$ cat src/rtl/fetch_pkg.sv
// Shared types and default constants for the instruction-fetch stage.
package fetch_pkg;

  localparam int FETCH_WIDTH_DEFAULT = 32;
  localparam int PC_STEP_DEFAULT     = 4;
  localparam logic [FETCH_WIDTH_DEFAULT-1:0] RESET_PC_DEFAULT = '0;

  typedef struct packed {
    logic [FETCH_WIDTH_DEFAULT-1:0] pc;
    logic [FETCH_WIDTH_DEFAULT-1:0] instr;
  } fetch_entry_t;

endpackage

$ cat src/rtl/fetch_queue_stage_sync_fifo.sv
// Small synchronous FIFO with flush; head is read combinationally from storage.
module sync_fifo #(
  parameter int  DEPTH = 2,
  parameter type T     = logic [63:0]
) (
  input  logic                     clk,
  input  logic                     reset,
  input  logic                     i_push,
  input  logic                     i_pop,
  input  logic                     i_flush,
  input  T                         i_data,
  output T                         o_head,
  output logic [$clog2(DEPTH):0]   o_occupancy
);

  localparam int PW = $clog2(DEPTH);
  localparam int CW = PW + 1;

  T                r_mem [DEPTH];
  logic [PW-1:0]   r_wr_ptr;
  logic [PW-1:0]   r_rd_ptr;
  logic [CW-1:0]   r_count;

  // NOTE: storage has no reset; only pointers and count define validity.
  always_ff @(posedge clk) begin
    if (i_push && !i_flush) begin
      r_mem[r_wr_ptr] <= i_data;
    end
  end

  // NOTE: sequential state uses non-blocking assignments so every register
  // samples pre-edge values regardless of statement order.
  always_ff @(posedge clk) begin
    if (!reset) begin
      r_wr_ptr <= '0;
      r_rd_ptr <= '0;
      r_count  <= '0;
    end else if (i_flush) begin
      r_wr_ptr <= '0;
      r_rd_ptr <= '0;
      r_count  <= '0;
    end else begin
      if (i_push) r_wr_ptr <= r_wr_ptr + PW'(1);
      if (i_pop)  r_rd_ptr <= r_rd_ptr + PW'(1);
      case ({i_push, i_pop})
        2'b10:   r_count <= r_count + CW'(1);
        2'b01:   r_count <= r_count - CW'(1);
        default: r_count <= r_count;
      endcase
    end
  end

  assign o_head      = r_mem[r_rd_ptr];
  assign o_occupancy = r_count;

endmodule

$ cat src/rtl/fetch_queue_stage.sv
// Fetch stage: PC register, imem address, {pc, instr} queue toward decode, redirect flush.
module fetch_queue_stage
  import fetch_pkg::*;
#(
  parameter int               WIDTH    = FETCH_WIDTH_DEFAULT,
  parameter int               DEPTH    = 2,
  parameter logic [WIDTH-1:0] RESET_PC = WIDTH'(RESET_PC_DEFAULT),
  parameter int               PC_STEP  = PC_STEP_DEFAULT
) (
  input  logic                     clk,
  input  logic                     reset,
  input  logic                     en,
  input  logic                     redirect_valid,
  input  logic [WIDTH-1:0]         redirect_pc,
  output logic [WIDTH-1:0]         imem_addr,
  input  logic [WIDTH-1:0]         imem_rd,
  output logic                     dec_valid,
  input  logic                     dec_ready,
  output logic [WIDTH-1:0]         dec_instr,
  output logic [WIDTH-1:0]         dec_pc,
  output logic [WIDTH-1:0]         dec_pc_plus4,
  output logic [$clog2(DEPTH):0]   occupancy,
  output logic [WIDTH-1:0]         fetch_cnt
);

  localparam int CW = $clog2(DEPTH) + 1;
  localparam logic [CW-1:0]    FULL = CW'(DEPTH);
  localparam logic [WIDTH-1:0] STEP = WIDTH'(PC_STEP);

  typedef struct packed {
    logic [WIDTH-1:0] pc;
    logic [WIDTH-1:0] instr;
  } entry_t;

  logic [WIDTH-1:0] r_pc;
  logic [WIDTH-1:0] r_fetch_cnt;
  logic [CW-1:0]    w_occ;
  logic             w_pop;
  logic             w_push;
  entry_t           w_wr_entry;
  entry_t           w_head;

  assign dec_valid = (w_occ != '0);
  assign w_pop     = dec_valid & dec_ready;
  // A full queue can still accept when decode frees the head this cycle.
  assign w_push    = en & ~redirect_valid & ((w_occ != FULL) | w_pop);

  assign w_wr_entry.pc    = r_pc;
  assign w_wr_entry.instr = imem_rd;

  sync_fifo #(
    .DEPTH (DEPTH),
    .T     (entry_t)
  ) u_fifo (
    .clk         (clk),
    .reset       (reset),
    .i_push      (w_push),
    .i_pop       (w_pop),
    .i_flush     (redirect_valid),
    .i_data      (w_wr_entry),
    .o_head      (w_head),
    .o_occupancy (w_occ)
  );

  always_ff @(posedge clk) begin
    if (!reset) begin
      r_pc        <= RESET_PC;
      r_fetch_cnt <= '0;
    end else if (redirect_valid) begin
      r_pc <= redirect_pc;
    end else if (w_push) begin
      r_pc        <= r_pc + STEP;
      r_fetch_cnt <= r_fetch_cnt + WIDTH'(1);
    end
  end

  assign imem_addr    = r_pc;
  assign dec_instr    = w_head.instr;
  assign dec_pc       = w_head.pc;
  assign dec_pc_plus4 = w_head.pc + STEP;
  assign occupancy    = w_occ;
  assign fetch_cnt    = r_fetch_cnt;

endmodule
$ cat config.mk
export PLATFORM = asap7
export DESIGN_NAME = fetch_queue_stage
export DESIGN_NICKNAME = d
export VERILOG_FILES = /design/src/rtl/fetch_pkg.sv /design/src/rtl/fetch_queue_stage_sync_fifo.sv /design/src/rtl/fetch_queue_stage.sv
export SDC_FILE = /design/constraint.sdc
export NUM_CORES = 1
export LEC_CHECK = 0
export ABC_CLOCK_PERIOD_IN_PS = 570
export BUFFER_PORTS_ARGS = -buffer_cell BUFx2_ASAP7_75t_R
export CAP_MARGIN = 5
export CORE_UTILIZATION = 51
export CORNER = WC
export DETAILED_ROUTE_END_ITERATION = 10
export GPL_TIMING_DRIVEN = 0
export PLACE_DENSITY_LB_ADDON = 0.12
export RECOVER_POWER = 25
export SLEW_MARGIN = 25
export SYNTH_ARGS = -nofsm -noshare
export SYNTH_HDL_FRONTEND = slang
export SYNTH_SLANG_ARGS = --single-unit
$ cat constraint.sdc
# times in ps, capacitances in fF
create_clock -name clk -period 570 [get_ports clk]
set_input_delay 114 -clock clk [delete_from_list [all_inputs] [get_ports clk]]
set_output_delay 114 -clock clk [all_outputs]
set_load 5 [all_outputs]
== After elaboration in Yosys (flattened, before gate mapping) ==
Memories as Yosys holds them, arrays and structs flattened. A register that Yosys moved wholly into a read port is not among the register bits.
Index checks and enable logic that the tools add are counted.
W data, S select, Z words.

* Word-level logic and storage cells: 36
* Register bits after elaboration: 68
* Bits in writable memories: 128
* Memories: 1
* Output and inout bits: 163

* Bitwise operators: 6
* Reduce and logical (&&, ||, !) cells: 7
* Add/subtract/negate cells: 7
* Equality and inequality tests: 3
* Mux-type cells: 7

{| class="wikitable"
|+ Memories
! memory !! depth !! width !! rd ports !! clocked after memory_dff !! wr ports !! RTL line !! text
|-
| u_fifo.r_mem || 2 || 64 || 1 || 1 || 1 || fetch_queue_stage_sync_fifo.sv:19 || <nowiki>T r_mem [DEPTH];</nowiki>
|}

{| class="wikitable"
|+ Operator list
! kind !! count
|-
| $add A32 B3 Y32 const B || 2
|-
| $mux W32 || 2
|-
| $add A32 B1 Y32 const B || 1
|-
| $reduce_bool A2 Y1 || 3
|-
| $mux W1 || 4
|-
| $pmux W2 S2 || 1
|-
| $and A1 B1 Y1 || 3
|-
| $add A1 B1 Y1 const B || 2
|-
| $add A2 B1 Y2 const B || 1
|-
| $eq A2 B1 Y1 const B || 1
|-
| $eq A2 B2 Y1 const B || 1
|-
| $ne A2 B2 Y1 const B || 1
|-
| $not A1 Y1 || 2
|-
| $reduce_and A2 Y1 || 1
|-
| $reduce_or A2 Y1 || 1
|-
| $sub A2 B1 Y2 const B || 1
|-
| $logic_and A1 B1 Y1 || 1
|-
| $logic_not A1 Y1 || 1
|-
| $or A1 B1 Y1 || 1
|}

== Longest topological paths before layout ==
Gate-level depths: netlist (run 1).

* Depth after elaboration: 7
* Mapped depth: 9

== Cells and area by module ==
Synthesis (run 1) repeated with hierarchy kept, for this count alone.

* Cell total of the unflattened synthesis: 1214
* Area, all modules: 152.886 um2

{| class="wikitable"
|+ By module, submodules not included
! module !! sequential area each (um2) !! area an instance (um2) !! instances !! cells each
|-
| sync_fifo || 38.783 || 86.037 || 1 || 645
|-
| fetch_queue_stage || 18.662 || 66.849 || 1 || 569
|}

== Worst setup path after synthesis (run 1) ==
OpenSTA, ideal clock, no wires.

* Path kind: flip-flop to output port
* Start: reg with a tool-made name
* End: out dec_pc_plus4[0]
* Setup slack: -71.5 ps
* Cell stages (with the launch flop): 9
* Path buffers: 7
* Data arrival time: 527.5 ps
* Required time: 456.0 ps
* Cell sequence: DFFHQNx1 > BUFx2 > BUFx2 > BUFx2 > BUFx2 > BUFx2 > BUFx2 > OA21x2 > BUFx2

{| class="wikitable"
|+ RTL lines
! what !! RTL line !! text
|-
| to (decl) || fetch_queue_stage.sv:21 || <nowiki>output logic [WIDTH-1:0] dec_pc_plus4,</nowiki>
|}

==> results.yml, run 1 <==
cells_and_area:
  area_growth_pct: 20.7
  nets: 1527
  instances_no_fill: 1594
  drive_gt1_share_pct: 46.2
  diodes: 0
  fill_cells: 1606
placement:
  place_inst: 1548
  hpwl_um: 2550
  gp_congestion: 0.569
  place_ws_ps: -137
  numPortBuffers: 229
floorplan:
  die_w_um: 18.9
  ios: 232
  die_area_sq_um: 359
  start_util_pct: 51.7
  core_sq_um: 283
  fp.dieH_um: 18.9
  num_rows: 62
clock_network:
  clockBufferDepth: 2
  clkTransAtPathRegs_ps: 30
  cts.sinks: 197
  clkLatencyLatePin_ps: 129
  cts_max_level: 4
  cts-root-buf: "BUFx4"
  tritoncts: "done"
  numCtsBuffers: 17
run:
  maxCapViolCount: 0
yosys:
  synthFlopType: "DFFHQNx1"
  syn_area_per_cell_sq_um: 0.122
  syn_nets: 1264
  yosysWarnings: 1
  yosysTopAreaCell: "DFFHQNx1"
  ys_async_sr_fraction_pct: 0
  synth_xor_area_share_pct: 6.34
  synthCells: 1195
  ys_ff_latch: 197
  synth_top_area_share_pct: 39.2
  synth_common_cells: "197 x DFFHQNx1, 137 x INVx1, 132 x OA21x2"
  syn_area_sq_um: 146
  synth_compound_area_share_pct: 18.9
  seq_area_frac_synth_pct: 39.2
  synthTopCellsByArea: "DFFHQNx1 39%, OA21x2 9.2%, NAND2x1 7.2%"
  yosys.area_share.adder_pct: 0
  synth_comb_area_leader: "simple AND/OR/NAND/NOR gates"
  synth-simple-area-share_pct: 26.7
  synth.most_common_cell: "DFFHQNx1"
  ys_types: 29
sta:
  tightest_slew_ps: 131
  setup_tns_ps: -12447
  worst_hold_slack_ps: 17.3
  slew_violations: 0
  finClkSkew_ps: 10.2
  fmax_mhz: 1270
  setup_viol_count_final: 85
  worst_slack_ps: -219
  slew_headroom_pct: 59.0
  min_period_ps: 789
  timing.final.crit_share_pct: 138
  hold_violations: 0
  rsz0062_at_grt: "true"
status:
  status: "complete, but fails checks"
  violations: "negative setup slack"
drt:
  wirelength_um: 3350
  dr.pass1.iters: 4
  routedWlPerCell_um: 2.10
  routed_via_density: 6.92
  ant_nets: 0
  drtIter0Drc: 225
  route.detailed.drc: 0
  vias: 11031
hold_path:
  hold_path_class: "input port to register"
  whs_path_depth: 2
power:
  p_leak_nw: 2260
  ir_drop_mv: 2.28
  p_per_area_nw_per_um2: 5730
critical_path:
  critical_path_class: "register to output port"
  required_ps: 456
  crit_path_end_kind: "output port"
  cp-start-kind: "register"
  cp_data_arrival_time_ps: 675
  r2r_cells: 7
  critPathMaxFanout: 9
global_routing:
  grt_max_degree: 19
  grt_pass1_wl_um: 5150
  gr-total-overflow: 0
  grt_pass1_vias: 10204
  grt_usage_pct: 11.2
-- cells in the final DEF (no fill, tap or decap), drive strengths merged --
master,Yosys,final
CKINVDC,0,3
OR5,16,16
XNOR2,55,55
OA21,132,132
AND2,88,88
NAND2,121,121
AO221,1,1
OAI21,15,15
NOR3,1,1
INV,137,144
AND3,35,35
DFFHQN,197,197
OA211,5,5
XOR2,2,2
OR2,26,26
AOI21,5,5
OR3,68,68
AND4,1,1
OR4,30,30
BUF,92,357
AO22,4,4
AO32,8,8
AO21,106,106
AO211,2,2
NOR2,48,48
-- routing by layer --
metal	vias up	GRT usage, %	routed length [um]
M1	4399	-	-
M7	-	0	0
M2	5847	27.3	1390
M4	129	3.32	336
M5	0	2.93	107
M6	0	0	0
M3	656	21.2	1520
-- per-stage QoR --
stage / total power, W / utilization [%] / cell area (sq um)
2_1_floorplan: 0.000671 / - / 147
5_1_grt: 0.00104 / 62.4 / 177
3_5_place_dp: 0.000736 / 59.0 / 167
6_report: 0.00101 / 62.4 / 177
3_3_place_gp: 0.000734 / 59.0 / 167
4_1_cts: 0.00101 / 62.4 / 177
-- critical path: stages (launching register included) --
cell      delay (ps)
DFFHQNx1         106
INVx2             31
BUFx2             45
AO21x2            50
OR5x1             77
OR4x1             72
BUFx6f            41
OR3x1             51
XNOR2x1           33
BUFx3             37
-- power breakdown --
part / internal [W] / switching [W]
sequential: 0.000401 / 0.0000327
combinational: 0.000151 / 0.000152
clock: 0.000143 / 0.000131
-- cells by family after synthesis --
group | after synthesis
flip-flops | 197
AND/OR/NAND/NOR | 434
XOR/XNOR | 57
buffers and inverters | 229
AO/OA/AOI/OAI | 278
-- final timing paths --
path / endpoint / slack (ps) / startpoint
worst max-delay path: dec_pc_plus4[27] / -219 / register
worst max register to register: fetch_cnt[29] / 3 / fetch_cnt[5]
worst min register to register: u_fifo.r_mem[0][54] / 97 / u_fifo.r_mem[0][54]
worst min-delay path: u_fifo.r_mem[0][9] / 17 / imem_rd[9]
-- registers in the layout, indices dropped and copies added (netlist names), named ones only --
signal              count
u_fifo.r_wr_ptr         1
fetch_cnt              32
u_fifo.o_occupancy      2
u_fifo.r_rd_ptr         1
imem_addr              32
u_fifo.r_mem          128
-- cell type report --
class	count	area, sq um	area share [%]
buffer	92	7.29	4.13
tap	124	3.62	2.05
inverter	137	6.04	3.42
timing repair buffer	244	19.7	11.1
sequential	197	57.4	32.5
clock buffer	21	4.52	2.56
multi-input combinational	769	76.3	43.2
clock inverter	10	1.78	1.01
-- what timing repair did --
action                                 4_1_cts  5_1_grt
pin swaps                                   15       11
gates resized for setup                     95        4
endpoints found under the hold margin        0        0
setup buffers                               15        2
hold buffers                                 0        0
setup endpoints to repair                   91       95
gates cloned                                 1        0
Power figures use the tool's default switching activity.
==> inputs of run 2 (changes only) <==
PLACE_DENSITY_LB_ADDON = 0.3   (was 0.12)
==> run 2 against run 1 <==
Against the previous run:
- the flow still finishes with violations (negative setup slack)
- first-iteration DRC count decreased by 32%
- critical path depth increased by 1
- flip-flop and latch count unchanged
- clock power increased by 5%
- sequential power about the same
- final area increased by 1.1%
- sequential share of layout area decreased by 0.34 points
- fmax decreased by 1.5%
- critical path type unchanged
- highest routed layer unchanged
==> results.yml, run 2 (same netlist as run 1, synthesis figures left out) <==
status:
  status: "complete, but fails checks"
  violations: "negative setup slack"
global_routing:
  m4_usage_pct: 3.51
  busiest_layer: "M2"
  grt_usage_pct: 11.2
  m2_usage_pct: 26.1
  grt_pass1_vias: 10334
  gr-usage-m3_pct: 22.1
  grt_max_degree: 18
  gr-total-overflow: 0
  grt_pass1_wl_um: 5170
cells_and_area:
  instances_no_fill: 1602
  area_growth_pct: 22.0
  regArea_sq_um: 57.4
  final_cell_mix: "282 x BUFx2, 197 x DFFHQNx1, 132 x INVx1, 132 x OA21x2, 121 x NAND2x1"
  diodes: 0
  top_register: "u_fifo.r_mem"
  postLayoutCellArea_sq_um: 179
  multi_input_area_sq_um: 76.4
  largest_reg_flops: 128
  drive_gt1_share_pct: 47.0
  fill_cells: 1574
  nets: 1534
  final_common_cell: "BUFx2"
critical_path:
  critPathMaxFanout: 5
  cp_data_arrival_time_ps: 686
  critical_path_class: "register to output port"
  cp-start-kind: "register"
  r2r_cells: 7
  r2r_slack_ps: 6
  required_ps: 456
  crit_path_end_kind: "output port"
power:
  p_per_area_nw_per_um2: 5770
  finalPower_w: 0.00103
  p_leak_nw: 2310
  ir_drop_mv: 2.63
sta:
  slew_headroom_pct: 58.4
  slew_violations: 0
  min_period_ps: 800
  worst_hold_slack_ps: 19.0
  finClkSkew_ps: 9.27
  tightest_slew_ps: 133
  worst_slack_ps: -230
  rsz0062_at_grt: "true"
  fmax_mhz: 1250
  timing.final.crit_share_pct: 140
  hold_violations: 0
  setup_viol_count_final: 85
placement:
  gp_congestion: 0.569
  numPortBuffers: 229
  place_area_sq_um: 167
  place_inst: 1548
  hpwl_um: 2560
floorplan:
  fp.dieH_um: 18.9
  core_sq_um: 283
  num_rows: 62
  die_w_um: 18.9
  ios: 232
  start_util_pct: 51.7
  die_area_sq_um: 359
clock_network:
  tritoncts: "done"
  cts_max_level: 4
  ctsHoldBuffers: 0
  cts-root-buf: "BUFx4"
  numCtsBuffers: 17
  clockBufferDepth: 2
  clkTransAtPathRegs_ps: 29
  cts.sinks: 197
  clkLatencyLatePin_ps: 126
hold_path:
  hold_path_class: "input port to register"
  whs_path_depth: 2
drt:
  dr.pass1.iters: 4
  routedWlPerCell_um: 2.09
  drtIter0Drc: 152
  vias: 11074
  route.detailed.drc: 0
  wirelength_um: 3350
  routed_via_density: 6.91
  ant_nets: 0
run:
  maxCapViolCount: 0
[run 2: cell count changes in the layout (fill, tap and decap cells not counted), moves of 2 or more]
cell | previous run | this run
INVx1 | 134 | 132
AO21x1 | 101 | 98
INVx2 | 3 | 5
BUFx6f | 27 | 33
AO21x2 | 5 | 8
INVx6 | 5 | 2
BUFx24 | 2 | 4
BUFx4f | 3 | 5
[run 2: critical path: stages (launching register included)]
cell and delay (ps):
DFFHQNx1 108, BUFx6f 46, AND2x2 31, AO21x2 46, OR5x1 76, OR4x1 66
BUFx6f 36, BUFx6f 28, OR3x1 51, XNOR2x1 33, BUFx3 37
[run 2: per-layer routing]
layer  vias up  routed length [um]  part of all wire [%]
M7           -                   0                     0
M6           0                   0                     0
M5           0                 110                   3.3
M4         141                 375                    11
M3         703                1550                    46
M2        5817                1310                    39
M1        4413                   -                     -
[run 2: worst paths after layout]
| kind | start | to |
|---|---|---|
| hold / removal | imem_rd[6] | u_fifo.r_mem[0][6] |
| setup reg to reg | fetch_cnt[7] | fetch_cnt[20] |
| setup / recovery | register | dec_pc_plus4[28] |
| hold reg to reg | u_fifo.r_mem[0][40] | u_fifo.r_mem[0][40] |
[run 2: stage by stage]
step           util, %  setup TNS (ps)  worst slack, ps
2_1_floorplan        -            -608            -55.6
3_3_place_gp      59.0           -3317             -131
3_5_place_dp      59.0           -3628             -137
4_1_cts           62.8          -12803             -230
5_1_grt           63.1          -14325             -250
6_report          63.1          -12678             -230
[run 2: repair_timing]
item / in CTS / in global routing
gates cloned: 1 / 0
setup buffers: 20 / 2
setup endpoints to repair: 91 / 97
pin swaps: 25 / 15
resized for setup: 98 / 29
[run 2: area by class of cell]
type / count / area share, %
multi-input combinational: 769 / 42.8
sequential: 197 / 32.2
timing repair buffer: 251 / 11.7
buffer: 92 / 4.12
inverter: 137 / 3.40
clock buffer: 25 / 3.05
tap: 124 / 2.03
clock inverter: 7 / 0.768
[run 2: power by group]
group	internal, W	switching, W	leakage (nW)
combinational	0.000154	0.000152	1610
sequential	0.000401	0.0000328	575
clock	0.000165	0.000123	128
==> inputs of run 3 (changes only) <==
RECOVER_POWER = 50   (was 25)
SKIP_LAST_GASP = 1   (was unset)
==> run 3 against run 2 <==
Against the previous run:
- the run still ends with negative setup slack unresolved
- first-iteration DRC count rose by 8.6%
- sequential share of layout area rose by 0.14 points
- fmax fell by 0.15%
- critical path type unchanged
==> results.yml, run 3 (same netlist as run 1, synthesis figures left out) <==
placement:
  place_ws_ps: -137
  gp_congestion: 0.569
  hpwl_um: 2560
  place_area_sq_um: 167
  numPortBuffers: 229
power:
  finalPower_w: 0.00103
  ir_drop_mv: 2.63
  p_leak_nw: 2280
  p_per_area_nw_per_um2: 5770
sta:
  tightest_slew_ps: 134
  worst_hold_slack_ps: 19.3
  finClkSkew_ps: 10.5
  slew_violations: 0
  worst_slack_ps: -232
  slew_headroom_pct: 58.2
  timing.final.crit_share_pct: 141
  hold_violations: 0
  rsz0062_at_grt: "true"
  fmax_mhz: 1250
  setup_viol_count_final: 86
  setup_tns_ps: -12759
  min_period_ps: 802
global_routing:
  grt_pass1_vias: 10307
  gr-total-overflow: 0
  grt_pass1_wl_um: 5160
  grt_max_degree: 18
  grt_usage_pct: 11.1
cells_and_area:
  largest_reg_flops: 128
  top_register: "u_fifo.r_mem"
  regArea_sq_um: 57.4
  postLayoutCellArea_sq_um: 178
  drive_gt1_share_pct: 46.5
  fill_cells: 1584
  final_common_cell: "BUFx2"
  final_cell_mix: "293 x BUFx2, 197 x DFFHQNx1, 135 x INVx1, 132 x OA21x2, 121 x NAND2x1"
  diodes: 0
  multi_input_area_sq_um: 76.3
  nets: 1534
  area_growth_pct: 21.4
clock_network:
  cts_max_level: 4
  numCtsBuffers: 17
  tritoncts: "done"
  ctsHoldBuffers: 0
  clkTransAtPathRegs_ps: 29
  clockBufferDepth: 2
  cts.sinks: 197
  cts-root-buf: "BUFx4"
  clkLatencyLatePin_ps: 128
floorplan:
  die_area_sq_um: 359
  start_util_pct: 51.7
  ios: 232
  core_sq_um: 283
  die_w_um: 18.9
  fp.dieH_um: 18.9
  num_rows: 62
drt:
  routed_via_density: 6.90
  route.detailed.drc: 0
  wirelength_um: 3330
  dr.pass1.iters: 4
  ant_nets: 0
  vias: 11050
  routedWlPerCell_um: 2.08
  drtIter0Drc: 165
critical_path:
  required_ps: 456
  cp-start-kind: "register"
  critical_path_class: "register to output port"
  critPathMaxFanout: 5
  cp_data_arrival_time_ps: 688
  crit_path_end_kind: "output port"
status:
  status: "complete, but fails checks"
  violations: "negative setup slack"
hold_path:
  hold_path_class: "input port to register"
run:
  maxCapViolCount: 0
-- run 3: cell types whose count changed in the layout (fill, tap and decap cells not counted) --
cell     delta
BUFx2      +11
BUFx6f      -5
BUFx3       -4
INVx1       +3
INVx2       -3
AO21x1      +1
AO21x2      -1
BUFx12f     -1
BUFx4f      -1
NOR2x1      +1
NOR2x2      -1
OR5x1       +1
OR5x2       -1
-- run 3: critical path: stages, from the launching register on --
cell	delay [ps]
DFFHQNx1	108
BUFx6f	46
AND2x2	31
AO21x2	47
OR5x1	77
OR4x1	66
BUFx6f	36
BUFx6f	28
OR3x1	51
XNOR2x1	33
BUFx3	37
-- run 3: through the flow --
step	cells	utilization, %
after CTS	1601	62.7
after global placement	1548	59.0
after floorplan	1195	-
after global routing	1602	62.8
after detailed placement	1548	59.0
final	1602	62.8
-- run 3: power breakdown --
| group | switching [W] | internal, W |
|---|---|---|
| clock network | 0.000123 | 0.000165 |
| logic | 0.000151 | 0.000151 |
| registers | 0.0000328 | 0.000401 |
-- run 3: final cells by class --
cell class	count	area share, %
multi-input cells	769	42.9
flip-flops and latches	197	32.3
repair buffers	251	11.4
plain buffers	92	4.07
inverters	137	3.39
clock buffers	25	3.07
well taps	124	2.03
clock inverters	7	0.771
-- run 3: per-layer routing --
metal | wire [um] | vias to the layer above | track usage (%)
M5 | 111 | 0 | 2.89
M4 | 366 | 135 | 3.51
M2 | 1320 | 5813 | 26.1
M6 | 0 | 0 | 0
M3 | 1540 | 690 | 21.9
M1 | - | 4412 | -
M7 | 0 | - | 0
-- run 3: final timing paths --
| path | start | end | slack, ps | cells past startpoint |
|---|---|---|---|---|
| worst max-delay path | register | dec_pc_plus4[28] | -232 | 10 |
| worst min-delay path | imem_rd[6] | u_fifo.r_mem[0][6] | 19 | 2 |
| worst max register to register | fetch_cnt[7] | fetch_cnt[20] | -2 | 7 |
| worst min register to register | u_fifo.r_mem[0][41] | u_fifo.r_mem[0][41] | 97 | 2 |
-- run 3: timing repair --
item	CTS	global route
endpoints found under the setup margin	91	97
pin swaps	21	7
setup buffers	20	2
cloned	1	0
gates resized for setup	90	6
